$ cat src/rtl/fifo_pkg.sv
// Shared types and defaults for the FIFO read-side consumer.
// Occupancy encoding doubles as the word count held in the output buffer.
package fifo_pkg;

  localparam int unsigned DefWidth = 8;
  localparam int unsigned DefCntW  = 16;

  typedef enum logic [1:0] {
    OccEmpty = 2'd0,
    OccOne   = 2'd1,
    OccTwo   = 2'd2
  } occ_e;

  function automatic logic [1:0] occ_words(occ_e occ);
    return 2'(occ);
  endfunction

endpackage

$ cat src/rtl/fifo_skid_buf.sv
// Two-entry head/skid output buffer with occupancy FSM.
// head always presents the oldest word; skid only holds a word while head is blocked.
module fifo_skid_buf
  import fifo_pkg::*;
#(
  parameter int unsigned WIDTH = DefWidth
) (
  input  logic             clk,
  input  logic             rst,
  input  logic             cap,
  input  logic [WIDTH-1:0] cap_data,
  input  logic             pop,
  output logic             valid,
  output logic [WIDTH-1:0] head,
  output occ_e             occ
);

  occ_e             state_q, state_d;
  logic [WIDTH-1:0] head_q, head_d;
  logic [WIDTH-1:0] skid_q, skid_d;

  always_comb begin
    state_d = state_q;
    head_d  = head_q;
    skid_d  = skid_q;
    unique case (state_q)
      OccEmpty: begin
        if (cap) begin
          head_d  = cap_data;
          state_d = OccOne;
        end
      end
      OccOne: begin
        case ({cap, pop})
          2'b10: begin
            skid_d  = cap_data;
            state_d = OccTwo;
          end
          2'b01: state_d = OccEmpty;
          // Head drains and refills on the same edge.
          2'b11: head_d = cap_data;
          default: ;
        endcase
      end
      OccTwo: begin
        if (pop) begin
          head_d  = skid_q;
          state_d = OccOne;
          if (cap) begin
            skid_d  = cap_data;
            state_d = OccTwo;
          end
        end
      end
      default: state_d = OccEmpty;
    endcase
  end

  always_ff @(posedge clk) begin
    if (rst) begin
      state_q <= OccEmpty;
      head_q  <= '0;
      skid_q  <= '0;
    end else begin
      state_q <= state_d;
      head_q  <= head_d;
      skid_q  <= skid_d;
    end
  end

  assign valid = (state_q != OccEmpty);
  assign head  = head_q;
  assign occ   = state_q;

endmodule

$ cat src/rtl/fifo_fwft_reader.sv
// Turns a standard-mode FIFO read port into a first-word-fall-through valid/ready stream.
// Reads are issued only when the buffer can absorb every word already committed.
module fifo_fwft_reader
  import fifo_pkg::*;
#(
  parameter int unsigned WIDTH = DefWidth,
  parameter int unsigned CNT_W = DefCntW
) (
  input  logic             rd_clk,
  input  logic             rd_rst,
  input  logic             en,
  input  logic             fifo_empty,
  output logic             rd_en,
  input  logic [WIDTH-1:0] rd_data,
  output logic             m_valid,
  input  logic             m_ready,
  output logic [WIDTH-1:0] m_data,
  output logic [CNT_W-1:0] word_cnt
);

  logic             pop;
  logic             inflight_q;
  logic [CNT_W-1:0] word_cnt_q;
  logic [1:0]       committed;
  occ_e             occ;

  assign pop = m_valid && m_ready;

  // pop implies occ >= 1, so this never underflows; max value is 2.
  always_comb begin
    committed = occ_words(occ) + {1'b0, inflight_q} - {1'b0, pop};
    rd_en     = !rd_rst && en && !fifo_empty && (committed < 2'd2);
  end

  always_ff @(posedge rd_clk) begin
    if (rd_rst) begin
      inflight_q <= 1'b0;
      word_cnt_q <= '0;
    end else begin
      inflight_q <= rd_en;
      if (pop) begin
        word_cnt_q <= word_cnt_q + 1'b1;
      end
    end
  end

  fifo_skid_buf #(
    .WIDTH(WIDTH)
  ) u_buf (
    .clk     (rd_clk),
    .rst     (rd_rst),
    .cap     (inflight_q),
    .cap_data(rd_data),
    .pop     (pop),
    .valid   (m_valid),
    .head    (m_data),
    .occ     (occ)
  );

  assign word_cnt = word_cnt_q;

endmodule

$ cat config.mk
export PLATFORM = asap7
export DESIGN_NAME = fifo_fwft_reader
export DESIGN_NICKNAME = d
export VERILOG_FILES = /design/src/rtl/fifo_pkg.sv /design/src/rtl/fifo_skid_buf.sv /design/src/rtl/fifo_fwft_reader.sv
export SDC_FILE = /design/constraint.sdc
export NUM_CORES = 1
export LEC_CHECK = 0
export BUFFER_PORTS_ARGS = -buffer_cell BUFx2_ASAP7_75t_R
export CAP_MARGIN = 20
export CORE_ASPECT_RATIO = 0.75
export CORE_MARGIN = 1
export CORE_UTILIZATION = 35
export CORNER = BC
export CTS_CLUSTER_DIAMETER = 50
export DETAILED_ROUTE_END_ITERATION = 10
export PLACE_DENSITY = 0.56
export SYNTH_ARGS = -nofsm -noshare
export SYNTH_HDL_FRONTEND = slang
export SYNTH_SLANG_ARGS = --single-unit
$ cat constraint.sdc
# times in ps, capacitances in fF
create_clock -name rd_clk -period 242 [get_ports rd_clk]
set_input_delay 48.4 -clock rd_clk [delete_from_list [all_inputs] [get_ports rd_clk]]
set_output_delay 48.4 -clock rd_clk [all_outputs]
set_load 3 [all_outputs]
==> flow_metrics.env, run 1 <==
export IMPL_status="finished, final reports clean"
export IMPL_core_area_um2=68.23
export IMPL_syn_area_per_cell_um2=0.1273
export IMPL_whs_path_depth=2
export IMPL_clock_fmax_ghz=4.269
export IMPL_endpoint_kind="output pin"
export IMPL_swShare_pct=24.74
export IMPL_fin_crit_sh_pct=96.80
export IMPL_m4_length_um=42
export IMPL_r2r_slack_ps=35
export IMPL_worst_slew_pin_slew_ps=53.84
export IMPL_syn_to_final_growth_pct=18.89
export IMPL_routed_via_count=1810
export IMPL_startpoint_type="flip-flop"
export IMPL_synth_xor_area_share_pct=3.953
export IMPL_drt_vias_per_instance=6.199
export IMPL_holdWs_ps=21.25
export IMPL_skew_ps=3.917
export IMPL_p_leak_nw=18.55
export IMPL_synth_comb_area_leader="simple AND/OR/NAND/NOR gates"
export IMPL_ys_seq_area_share_pct=40.70
export IMPL_synth_fa_ha_area_share_pct=0
export IMPL_nets=252
export IMPL_routed_wl_um=461
export IMPL_syn_num_nets=210
export IMPL_routed_wl_m3_um=188
export IMPL_post_place_ws_ps=25.84
export IMPL_ir_drop_mv=3.844
export IMPL_cap_violations=0
export IMPL_m2Wirelength_um=205
export IMPL_clockRootBuffer="BUFx2"
export IMPL_hold_viol_final=0
export IMPL_yosys_area_top_type="DFFHQNx1"
export IMPL_ant_nets=0
export IMPL_cts_tree="done"
export IMPL_synthesis_area_um2=25.08
export IMPL_path_buf_inv=3
export IMPL_gp_congestion=0.5331
export IMPL_hold_class="in2reg"
export IMPL_final_layout_size_suffix_gt1_share_pct=34.58
export IMPL_overflow=0
export IMPL_wl_per_cell_um=1.579
export IMPL_io_buffers=38
export IMPL_drc=0
export IMPL_grt_pass1_wl_um=742
export IMPL_crit_family="buffers and inverters"
export IMPL_synth_top_area_share_pct=40.70
export IMPL_hold_path_end="inflight_q$_SDFF_PP0_"
export IMPL_critPathSlowestCell="DFFHQNx1"
export IMPL_dp_hpwl_um=333.1
export IMPL_clk_pin_slew_ps=25
export IMPL_rr_worst_depth=5
export IMPL_drtIter0Drc=63
export IMPL_rows=26
export IMPL_nFillCells=389
export IMPL_setup_ws_ps=7.734
export IMPL_clkPwrFrac_pct=35.3
export IMPL_pin_count=39
export IMPL_tns_ps=0
export IMPL_setup_viol=0
export IMPL_cp_required_ps=194
export IMPL_synth_warnings=1
export IMPL_critPathMaxFanout=7
export IMPL_p_int_uw=308.0
export IMPL_r2r_end="word_cnt[15]$_SDFFE_PP0P_"
export IMPL_worst_path_largest_cell_delay_ps=43
export IMPL_synth_compound_area_share_pct=18.26
export IMPL_ys_ff_latch=35
export IMPL_hold_start="en"
export IMPL_seqPwrFrac_pct=54.8
export IMPL_drt_pass1_iterations=3
export IMPL_min_period_ps=234.3
export IMPL_numCtsBuffers=5
export IMPL_die_area_um2=109.9
export IMPL_synthSimpleGateAreaFrac_pct=27.85
export IMPL_grt_max_degree=27
export IMPL_grt_pass1_vias=1648
export IMPL_die_x_um=11.77
export IMPL_grt_usage_pct=5.197
export IMPL_initial_core_util_pct=36.75
export IMPL_p_switching_uw=101.2
export IMPL_comb_power_share_pct=9.9
export IMPL_top_layer_used="M5"
export IMPL_insertion_delay_ps=38
export IMPL_cp_arrival_ps=186
export IMPL_htreeDepth=2
export IMPL_hold_buffers=0
export IMPL_die_y_um=9.331
export IMPL_clk_path_buf_depth=2
export IMPL_path_cells="BUFx3, INVx1, OR3x1, AO21x1, AND5x1, BUFx2"
export IMPL_clock_sinks=35
export IMPL_slew_violations=0
export IMPL_r2r_start="word_cnt[2]$_SDFFE_PP0P_"
export IMPL_n_antenna_cell=0
export IMPL_rsz0062_at_grt="false"
export IMPL_p_per_area_nw_per_um2=13720
export IMPL_slew_headroom_pct=83.17
export IMPL_synth_cell_types=26
export IMPL_synthCells=197
export IMPL_critPathKind="reg2out"
export IMPL_synth_area_leaders="DFFHQNx1 41%, OR3x1 5.9%, INVx1 5.4%"
final cells by class:
| cell class | count | area, um2 | area share (%) |
|---|---|---|---|
| flip-flops and latches | 35 | 10.21 | 34.23 |
| clock inverters | 1 | 0.07290 | 0.2445 |
| repair buffers | 45 | 3.383 | 11.34 |
| multi-input cells | 121 | 12.55 | 42.10 |
| clock buffers | 7 | 0.7144 | 2.396 |
| well taps | 52 | 1.516 | 5.086 |
| inverters | 31 | 1.371 | 4.597 |
cells by family after synthesis:
family	Yosys count
xor+xnor	6
compound gates	39
flops	35
buf+inv	41
simple gates	76
timing repair:
action	4_1_cts	5_1_grt
gates resized for setup	0	1
setup buffers	1	1
endpoints found under the setup margin	1	1
routing by layer:
| layer | vias to the layer above | global-route usage (%) |
|---|---|---|
| M3 | 96 | 8.135 |
| M5 | 0 | 2.411 |
| M1 | 747 | - |
| M2 | 940 | 12.60 |
| M7 | - | 0 |
| M4 | 27 | 2.654 |
| M6 | 0 | 0 |
synthesized netlist by cell type, drive strengths merged:
| master | n |
|---|---|
| OA211 | 8 |
| AOI21 | 8 |
| NAND2 | 13 |
| XNOR2 | 6 |
| AND5 | 2 |
| OR4 | 6 |
| AOI211 | 1 |
| NOR2 | 12 |
| OR3 | 17 |
| OA21 | 2 |
| OR2 | 1 |
| INV | 31 |
| AO221 | 8 |
| BUF | 10 |
| OR5 | 2 |
| AND3 | 10 |
| AND2 | 13 |
| AO32 | 1 |
| OAI21 | 3 |
| DFFHQN | 35 |
| AO21 | 8 |
stage by stage:
step,instances,util (%),cell area [um2],total power [mW]
after CTS,291,43.55,29.71,0.4119
after global routing,292,43.70,29.82,0.4216
after floorplan,197,-,25.08,0.2624
final,292,43.70,29.82,0.4092
after global placement,282,42.27,28.84,0.2736
after detailed placement,282,42.27,28.84,0.2735
cells in the final DEF (no fill, tap or decap), types with 3 or more instances in the layout:
master    instances
AND2x2           11
AND3x1            9
AO21x1            8
AO221x1           8
AOI21x1           8
BUFx2            43
BUFx3             7
DFFHQNx1         35
INVx1            30
NAND2x1          13
NOR2x1           12
OA211x2           8
OAI21x1           3
OR3x1            17
OR4x1             6
XNOR2x2           4
registers in the layout (all words and copies together) (netlist names):
name,cells
word_cnt,16
inflight_q,1
u_buf.skid_q,8
u_buf.occ,2
u_buf.head,8
worst max path at each step:
stage	start	cells past startpoint	to	slack, ps
final	u_buf.occ[0]$_SDFFE_PP0P_	6	rd_en	8
after global routing	u_buf.occ[0]$_SDFFE_PP0P_	6	rd_en	2
after CTS	u_buf.occ[1]$_SDFFE_PP0P_	6	rd_en	4
after detailed placement	m_ready	6	word_cnt[15]$_SDFFE_PP0P_	26
after global placement	m_ready	6	word_cnt[15]$_SDFFE_PP0P_	27
after floorplan	m_ready	7	rd_en	5
power groups by stage:
| stage | Clock, mW | Sequential [mW] | Combinational, mW |
|---|---|---|---|
| after floorplan | 0 | 0.233 | 0.0296 |
| after global placement | 0 | 0.233 | 0.0404 |
| after detailed placement | 0 | 0.233 | 0.0403 |
| after CTS | 0.147 | 0.224 | 0.0404 |
| after global routing | 0.154 | 0.225 | 0.0426 |
| final | 0.144 | 0.224 | 0.0407 |
Note: power is estimated with default switching activity, not from simulation.
==> run 2: changes to the inputs <==
--- a/config.mk
+++ b/config.mk
@@ -5,6 +5,7 @@
 export SDC_FILE = /design/constraint.sdc
 export NUM_CORES = 1
 export LEC_CHECK = 0
+export ABC_AREA = 1
 export BUFFER_PORTS_ARGS = -buffer_cell BUFx2_ASAP7_75t_R
 export CAP_MARGIN = 20
 export CORE_ASPECT_RATIO = 0.75
@@ -13,7 +14,9 @@
 export CORNER = BC
 export CTS_CLUSTER_DIAMETER = 50
 export DETAILED_ROUTE_END_ITERATION = 10
-export PLACE_DENSITY = 0.56
+export PLACE_DENSITY = 0.55
 export SYNTH_ARGS = -nofsm -noshare
 export SYNTH_HDL_FRONTEND = slang
+export SYNTH_HIERARCHICAL = 1
+export SYNTH_MINIMUM_KEEP_SIZE = 0
 export SYNTH_SLANG_ARGS = --single-unit
==> flow_metrics.env, run 2 <==
export IMPL_htreeDepth=2
export IMPL_syn_to_final_growth_pct=14.40
export IMPL_cp_required_ps=194
export IMPL_routed_wl_um=606
export IMPL_ant_nets=0
export IMPL_fin_crit_sh_pct=97.15
export IMPL_routed_via_count=2229
export IMPL_grt_max_degree=25
export IMPL_slew_headroom_pct=72.65
export IMPL_numCtsBuffers=5
export IMPL_min_period_ps=235.1
export IMPL_critPathLaunch="u_buf/occ[0]$_SDFFE_PP0P_"
export IMPL_drt_pass1_iterations=4
export IMPL_grt_pass1_vias=2075
export IMPL_drtIter0Drc=18
export IMPL_placed_area_um2=37.16
export IMPL_clock_fmax_ghz=4.254
export IMPL_final_area_um2=38.23
export IMPL_clockRootBuffer="BUFx4"
export IMPL_synth_top_area_share_pct=30.54
export IMPL_grt_pass1_wl_um=986
export IMPL_gp_congestion=0.5123
export IMPL_nets=331
export IMPL_pin_count=39
export IMPL_syn_area_per_cell_um2=0.1202
export IMPL_io_buffers=38
export IMPL_yosys_top_cells_count="49 x NAND2x1, 42 x INVx1, 35 x DFFHQNx1"
export IMPL_yosysMostFrequentCell="NAND2x1"
export IMPL_final_layout_size_suffix_gt1_share_pct=25.47
export IMPL_rows=31
export IMPL_ys_seq_area_share_pct=30.54
export IMPL_cap_violations=0
export IMPL_wl_per_cell_um=1.595
export IMPL_synth_cell_types=25
export IMPL_tns_ps=0
export IMPL_yosys_area_top_type="DFFHQNx1"
export IMPL_ys_ff_latch=35
export IMPL_skew_ps=2.604
export IMPL_synth_area_leaders="DFFHQNx1 31%, NAND2x1 13%, AOI21x1 9.8%"
export IMPL_mostFrequentLayoutCells="49 x NAND2x1, 42 x INVx1, 38 x BUFx2"
export IMPL_core_area_um2=94.01
export IMPL_die_area_um2=139.0
export IMPL_hold_class="in2reg"
export IMPL_slew_violations=0
export IMPL_setup_viol=0
export IMPL_critPathMaxFanout=5
export IMPL_drc=0
export IMPL_cts_tree="done"
export IMPL_synth_ff_type="DFFHQNx1"
export IMPL_p_leak_nw=22.99
export IMPL_async_flop_share_pct=0
export IMPL_status="finished, final reports clean"
export IMPL_synthCells=278
export IMPL_rsz0062_at_grt="false"
export IMPL_largest_reg_flops=16
export IMPL_overflow=0
export IMPL_clk_pin_slew_ps=17
export IMPL_p_per_area_nw_per_um2=11590
export IMPL_startpoint_type="flip-flop"
export IMPL_clk_path_buf_depth=2
export IMPL_r2r_start="u_buf/occ[0]$_SDFFE_PP0P_"
export IMPL_insertion_delay_ps=42
export IMPL_cp_arrival_ps=187
export IMPL_syn_num_nets=291
export IMPL_synth_warnings=33
export IMPL_hold_viol_final=0
export IMPL_grt_usage_pct=5.614
export IMPL_critPathKind="reg2out"
export IMPL_initial_core_util_pct=35.55
export IMPL_n_antenna_cell=0
export IMPL_ir_drop_mv=3.580
export IMPL_hold_buffers=0
export IMPL_die_x_um=13.28
export IMPL_layout_commonest_cell="NAND2x1"
export IMPL_drt_vias_per_instance=5.866
export IMPL_synthesis_area_um2=33.42
export IMPL_endpoint_kind="output pin"
export IMPL_dp_hpwl_um=461
export IMPL_clock_sinks=35
export IMPL_die_y_um=10.46
export IMPL_hold_start="rd_data[7]"
export IMPL_worst_slew_pin_slew_ps=87.51
run 2: changes by cell type after synthesis, moves of 7 or more:
cell and delta:
NAND2x1 +36, OAI21x1 +24, AOI21x1 +20, OR3x1 -17, NOR2x1 +14, NAND3x1 +12, INVx1 +11, AO221x1 -8
AND2x2 -7, NOR2x2 +7
run 2: where the power goes:
part	internal (mW)	switching, mW
sequential	0.223	0.00133
combinational	0.0194	0.0370
clock	0.0873	0.0754
run 2: worst paths after layout:
| check | to | slack [ps] | cells after the start |
|---|---|---|---|
| setup / recovery | rd_en | 7 | 6 |
| hold / removal | u_buf/skid_q[7]$_SDFFE_PP0P_ | 29 | 3 |
| setup reg to reg | u_buf/skid_q[5]$_SDFFE_PP0P_ | 22 | 8 |
| hold reg to reg | u_buf/head[4]$_SDFFE_PP0P_ | 43 | 3 |
run 2: what timing repair did:
action | 4_1_cts | 5_1_grt
setup endpoints to repair | 1 | 1
pin swaps | 2 | 1
setup buffers | 2 | 0
gates resized for setup | 1 | 0
run 2: final cells by class:
type	instances	area [um2]
Clock buffer	7	0.8602
Fill cell	508	55.78
Inverter	48	2.289
Multi-Input combinational cell	184	19.77
Sequential cell	35	10.21
Tap cell	62	1.808
Timing Repair Buffer	44	3.295
run 2: metal layers:
| layer | part of all wire, % | track usage [%] | wire [um] | vias to the layer above |
|---|---|---|---|---|
| M1 | - | - | - | 951 |
| M2 | 49 | 14.56 | 298 | 1167 |
| M3 | 41 | 9.269 | 250 | 84 |
| M4 | 5.6 | 1.818 | 34 | 27 |
| M5 | 3.6 | 1.981 | 22 | 0 |
| M6 | 0 | 0 | 0 | 0 |
| M7 | 0 | 0 | 0 | - |
run 2: kinds of logic after synthesis:
logic type	Yosys count	share of synthesized area [%]
AOI/OAI and AO/OA	69	23.60
buffers and inverters	59	10.38
DFF	35	30.54
and+or+nand+nor	115	35.47
run 2: metrics by stage:
step / hold WS (ps) / total power, mW / cells / setup slack, ps / utilization [%]
final: 28.96 / 0.4430 / 380 / 6.903 / 40.66
after global routing: 27.19 / 0.4547 / 380 / 0.2843 / 40.66
after CTS: 27.81 / 0.4460 / 380 / 5.620 / 40.66
after detailed placement: 43.28 / 0.2875 / 371 / 31.23 / 39.53
after global placement: 43.00 / 0.2875 / 371 / 33.23 / 39.53
after floorplan: 41.53 / 0.2759 / 278 / 19.55 / -
run 2: worst max-delay path, stage by stage, from the launching register on:
cell	delay [ps]
DFFHQNx1	41
BUFx3	25
INVx8	9
AO21x1	18
AO21x1	16
AND3x1	17
BUFx2	17
==> run 3: changes to the inputs <==
--- a/config.mk
+++ b/config.mk
@@ -8,13 +8,15 @@
 export ABC_AREA = 1
 export BUFFER_PORTS_ARGS = -buffer_cell BUFx2_ASAP7_75t_R
 export CAP_MARGIN = 20
+export CELL_PAD_IN_SITES_DETAIL_PLACEMENT = 1
+export CELL_PAD_IN_SITES_GLOBAL_PLACEMENT = 1
 export CORE_ASPECT_RATIO = 0.75
 export CORE_MARGIN = 1
 export CORE_UTILIZATION = 35
 export CORNER = BC
 export CTS_CLUSTER_DIAMETER = 50
 export DETAILED_ROUTE_END_ITERATION = 10
-export PLACE_DENSITY = 0.55
+export PLACE_DENSITY = 0.67
 export SYNTH_ARGS = -nofsm -noshare
 export SYNTH_HDL_FRONTEND = slang
 export SYNTH_HIERARCHICAL = 1
==> flow_metrics.env, run 3 (synthesis results as in run 2) <==
export IMPL_slew_headroom_pct=72.64
export IMPL_die_area_um2=139.0
export IMPL_drc=0
export IMPL_p_per_area_nw_per_um2=11580
export IMPL_initial_core_util_pct=35.55
export IMPL_comb_power_share_pct=12.9
export IMPL_r2r_slack_ps=26
export IMPL_skew_ps=2.147
export IMPL_routed_wl_um=631
export IMPL_drt_vias_per_instance=5.927
export IMPL_status="finished, final reports clean"
export IMPL_htreeDepth=2
export IMPL_n_antenna_cell=0
export IMPL_dp_cells=371
export IMPL_ir_drop_mv=3.860
export IMPL_min_period_ps=233.4
export IMPL_endpoint_kind="output pin"
export IMPL_hold_class="in2reg"
export IMPL_wl_per_cell_um=1.652
export IMPL_final_cells=382
export IMPL_drt_pass1_iterations=4
export IMPL_gp_congestion=0.5198
export IMPL_hold_viol_final=0
export IMPL_fin_util_pct=40.80
export IMPL_mostFrequentLayoutCells="49 x NAND2x1, 42 x INVx1, 39 x BUFx2"
export IMPL_rows=31
export IMPL_p_int_uw=330.3
export IMPL_numCtsBuffers=5
export IMPL_clk_path_buf_depth=2
export IMPL_core_area_um2=94.01
export IMPL_clkPwrFrac_pct=36.7
export IMPL_critPathKind="reg2out"
export IMPL_nets=332
export IMPL_clock_sinks=35
export IMPL_cts_tree="done"
export IMPL_tns_ps=0
export IMPL_grt_pass1_wl_um=1019
export IMPL_die_y_um=10.46
export IMPL_io_buffers=38
export IMPL_final_layout_size_suffix_gt1_share_pct=25.94
export IMPL_slew_violations=0
export IMPL_p_leak_nw=23.10
export IMPL_cp_required_ps=194
export IMPL_overflow=0
export IMPL_syn_to_final_growth_pct=14.79
export IMPL_fin_crit_sh_pct=96.44
export IMPL_seqPwrFrac_pct=50.4
export IMPL_setup_ws_ps=8.605
export IMPL_pin_count=39
export IMPL_worst_slew_pin_slew_ps=87.57
export IMPL_swShare_pct=25.64
export IMPL_layout_commonest_cell="NAND2x1"
export IMPL_cp_arrival_ps=185
export IMPL_grt_usage_pct=5.743
export IMPL_startpoint_type="flip-flop"
export IMPL_insertion_delay_ps=41
export IMPL_clock_fmax_ghz=4.285
export IMPL_critPathMaxFanout=3
export IMPL_die_x_um=13.28
export IMPL_p_switching_uw=113.9
export IMPL_dp_hpwl_um=491.4
export IMPL_grt_pass1_vias=2182
export IMPL_clk_pin_slew_ps=18
export IMPL_routed_via_count=2264
export IMPL_setup_viol=0
export IMPL_post_place_ws_ps=31.36
export IMPL_ant_nets=0
export IMPL_clockRootBuffer="BUFx4"
export IMPL_largest_reg_flops=16
export IMPL_grt_max_degree=25
export IMPL_drtIter0Drc=31
export IMPL_cap_violations=0
## run 3: cell count changes in the layout (fill, tap and decap cells not counted), sizes merged
cell | before | now
BUF | 51 | 53
## run 3: final cells by class
cell class,count,area [um2]
multi-input cells,184,19.77
fillers,618,55.65
well taps,62,1.808
inverters,48,2.289
repair buffers,45,3.397
clock buffers,8,0.8894
flip-flops and latches,35,10.21
## run 3: worst paths after layout
check                                 end                  startpoint  cells past startpoint
max                                 rd_en   u_buf/occ[1]$_SDFFE_PP0P_                      6
min          u_buf/skid_q[1]$_SDFFE_PP0P_                  rd_data[1]                      3
max reg2reg  u_buf/skid_q[5]$_SDFFE_PP0P_   u_buf/occ[0]$_SDFFE_PP0P_                      8
min reg2reg    u_buf/head[6]$_SDFFE_PP0P_  u_buf/head[6]$_SDFFE_PP0P_                      3
## run 3: worst max-delay path, cell delays in order (launching register included)
cell and delay (ps):
DFFHQNx1 40, NAND2x1 17, AND2x6 21, AO21x1 16, AO21x1 16, AND3x1 18, BUFx3 15
## run 3: repair_timing
item                       in CTS  in global routing
setup endpoints to repair       1                  1
hold endpoints to repair        0                  0
gates resized for setup         1                  1
hold buffers                    0                  0
setup buffers                   2                  1
pin swaps                       2                  1
## run 3: metrics by stage
stage | total power, mW | cell area [um2] | hold slack (ps)
after detailed placement | 0.2878 | 37.16 | 43.56
after CTS | 0.4480 | 38.26 | 26.85
final | 0.4442 | 38.36 | 27.21
after global routing | 0.4572 | 38.36 | 26.98
after global placement | 0.2876 | 37.16 | 43.15
after floorplan | 0.2759 | 33.42 | 41.53
## run 3: power groups by stage
stage	clock network (mW)	logic (mW)	registers, mW
2_1_floorplan	0	0.0441	0.232
6_report	0.163	0.0571	0.224
3_5_place_dp	0	0.0558	0.232
5_1_grt	0.173	0.0601	0.224
4_1_cts	0.167	0.0571	0.224
3_3_place_gp	0	0.0557	0.232
## run 3: layer usage
| metal | global-route usage [%] | wire (um) |
|---|---|---|
| M7 | 0 | 0 |
| M6 | 0 | 0 |
| M5 | 2.432 | 26 |
| M4 | 1.732 | 32 |
| M3 | 9.603 | 260 |
| M2 | 14.51 | 312 |
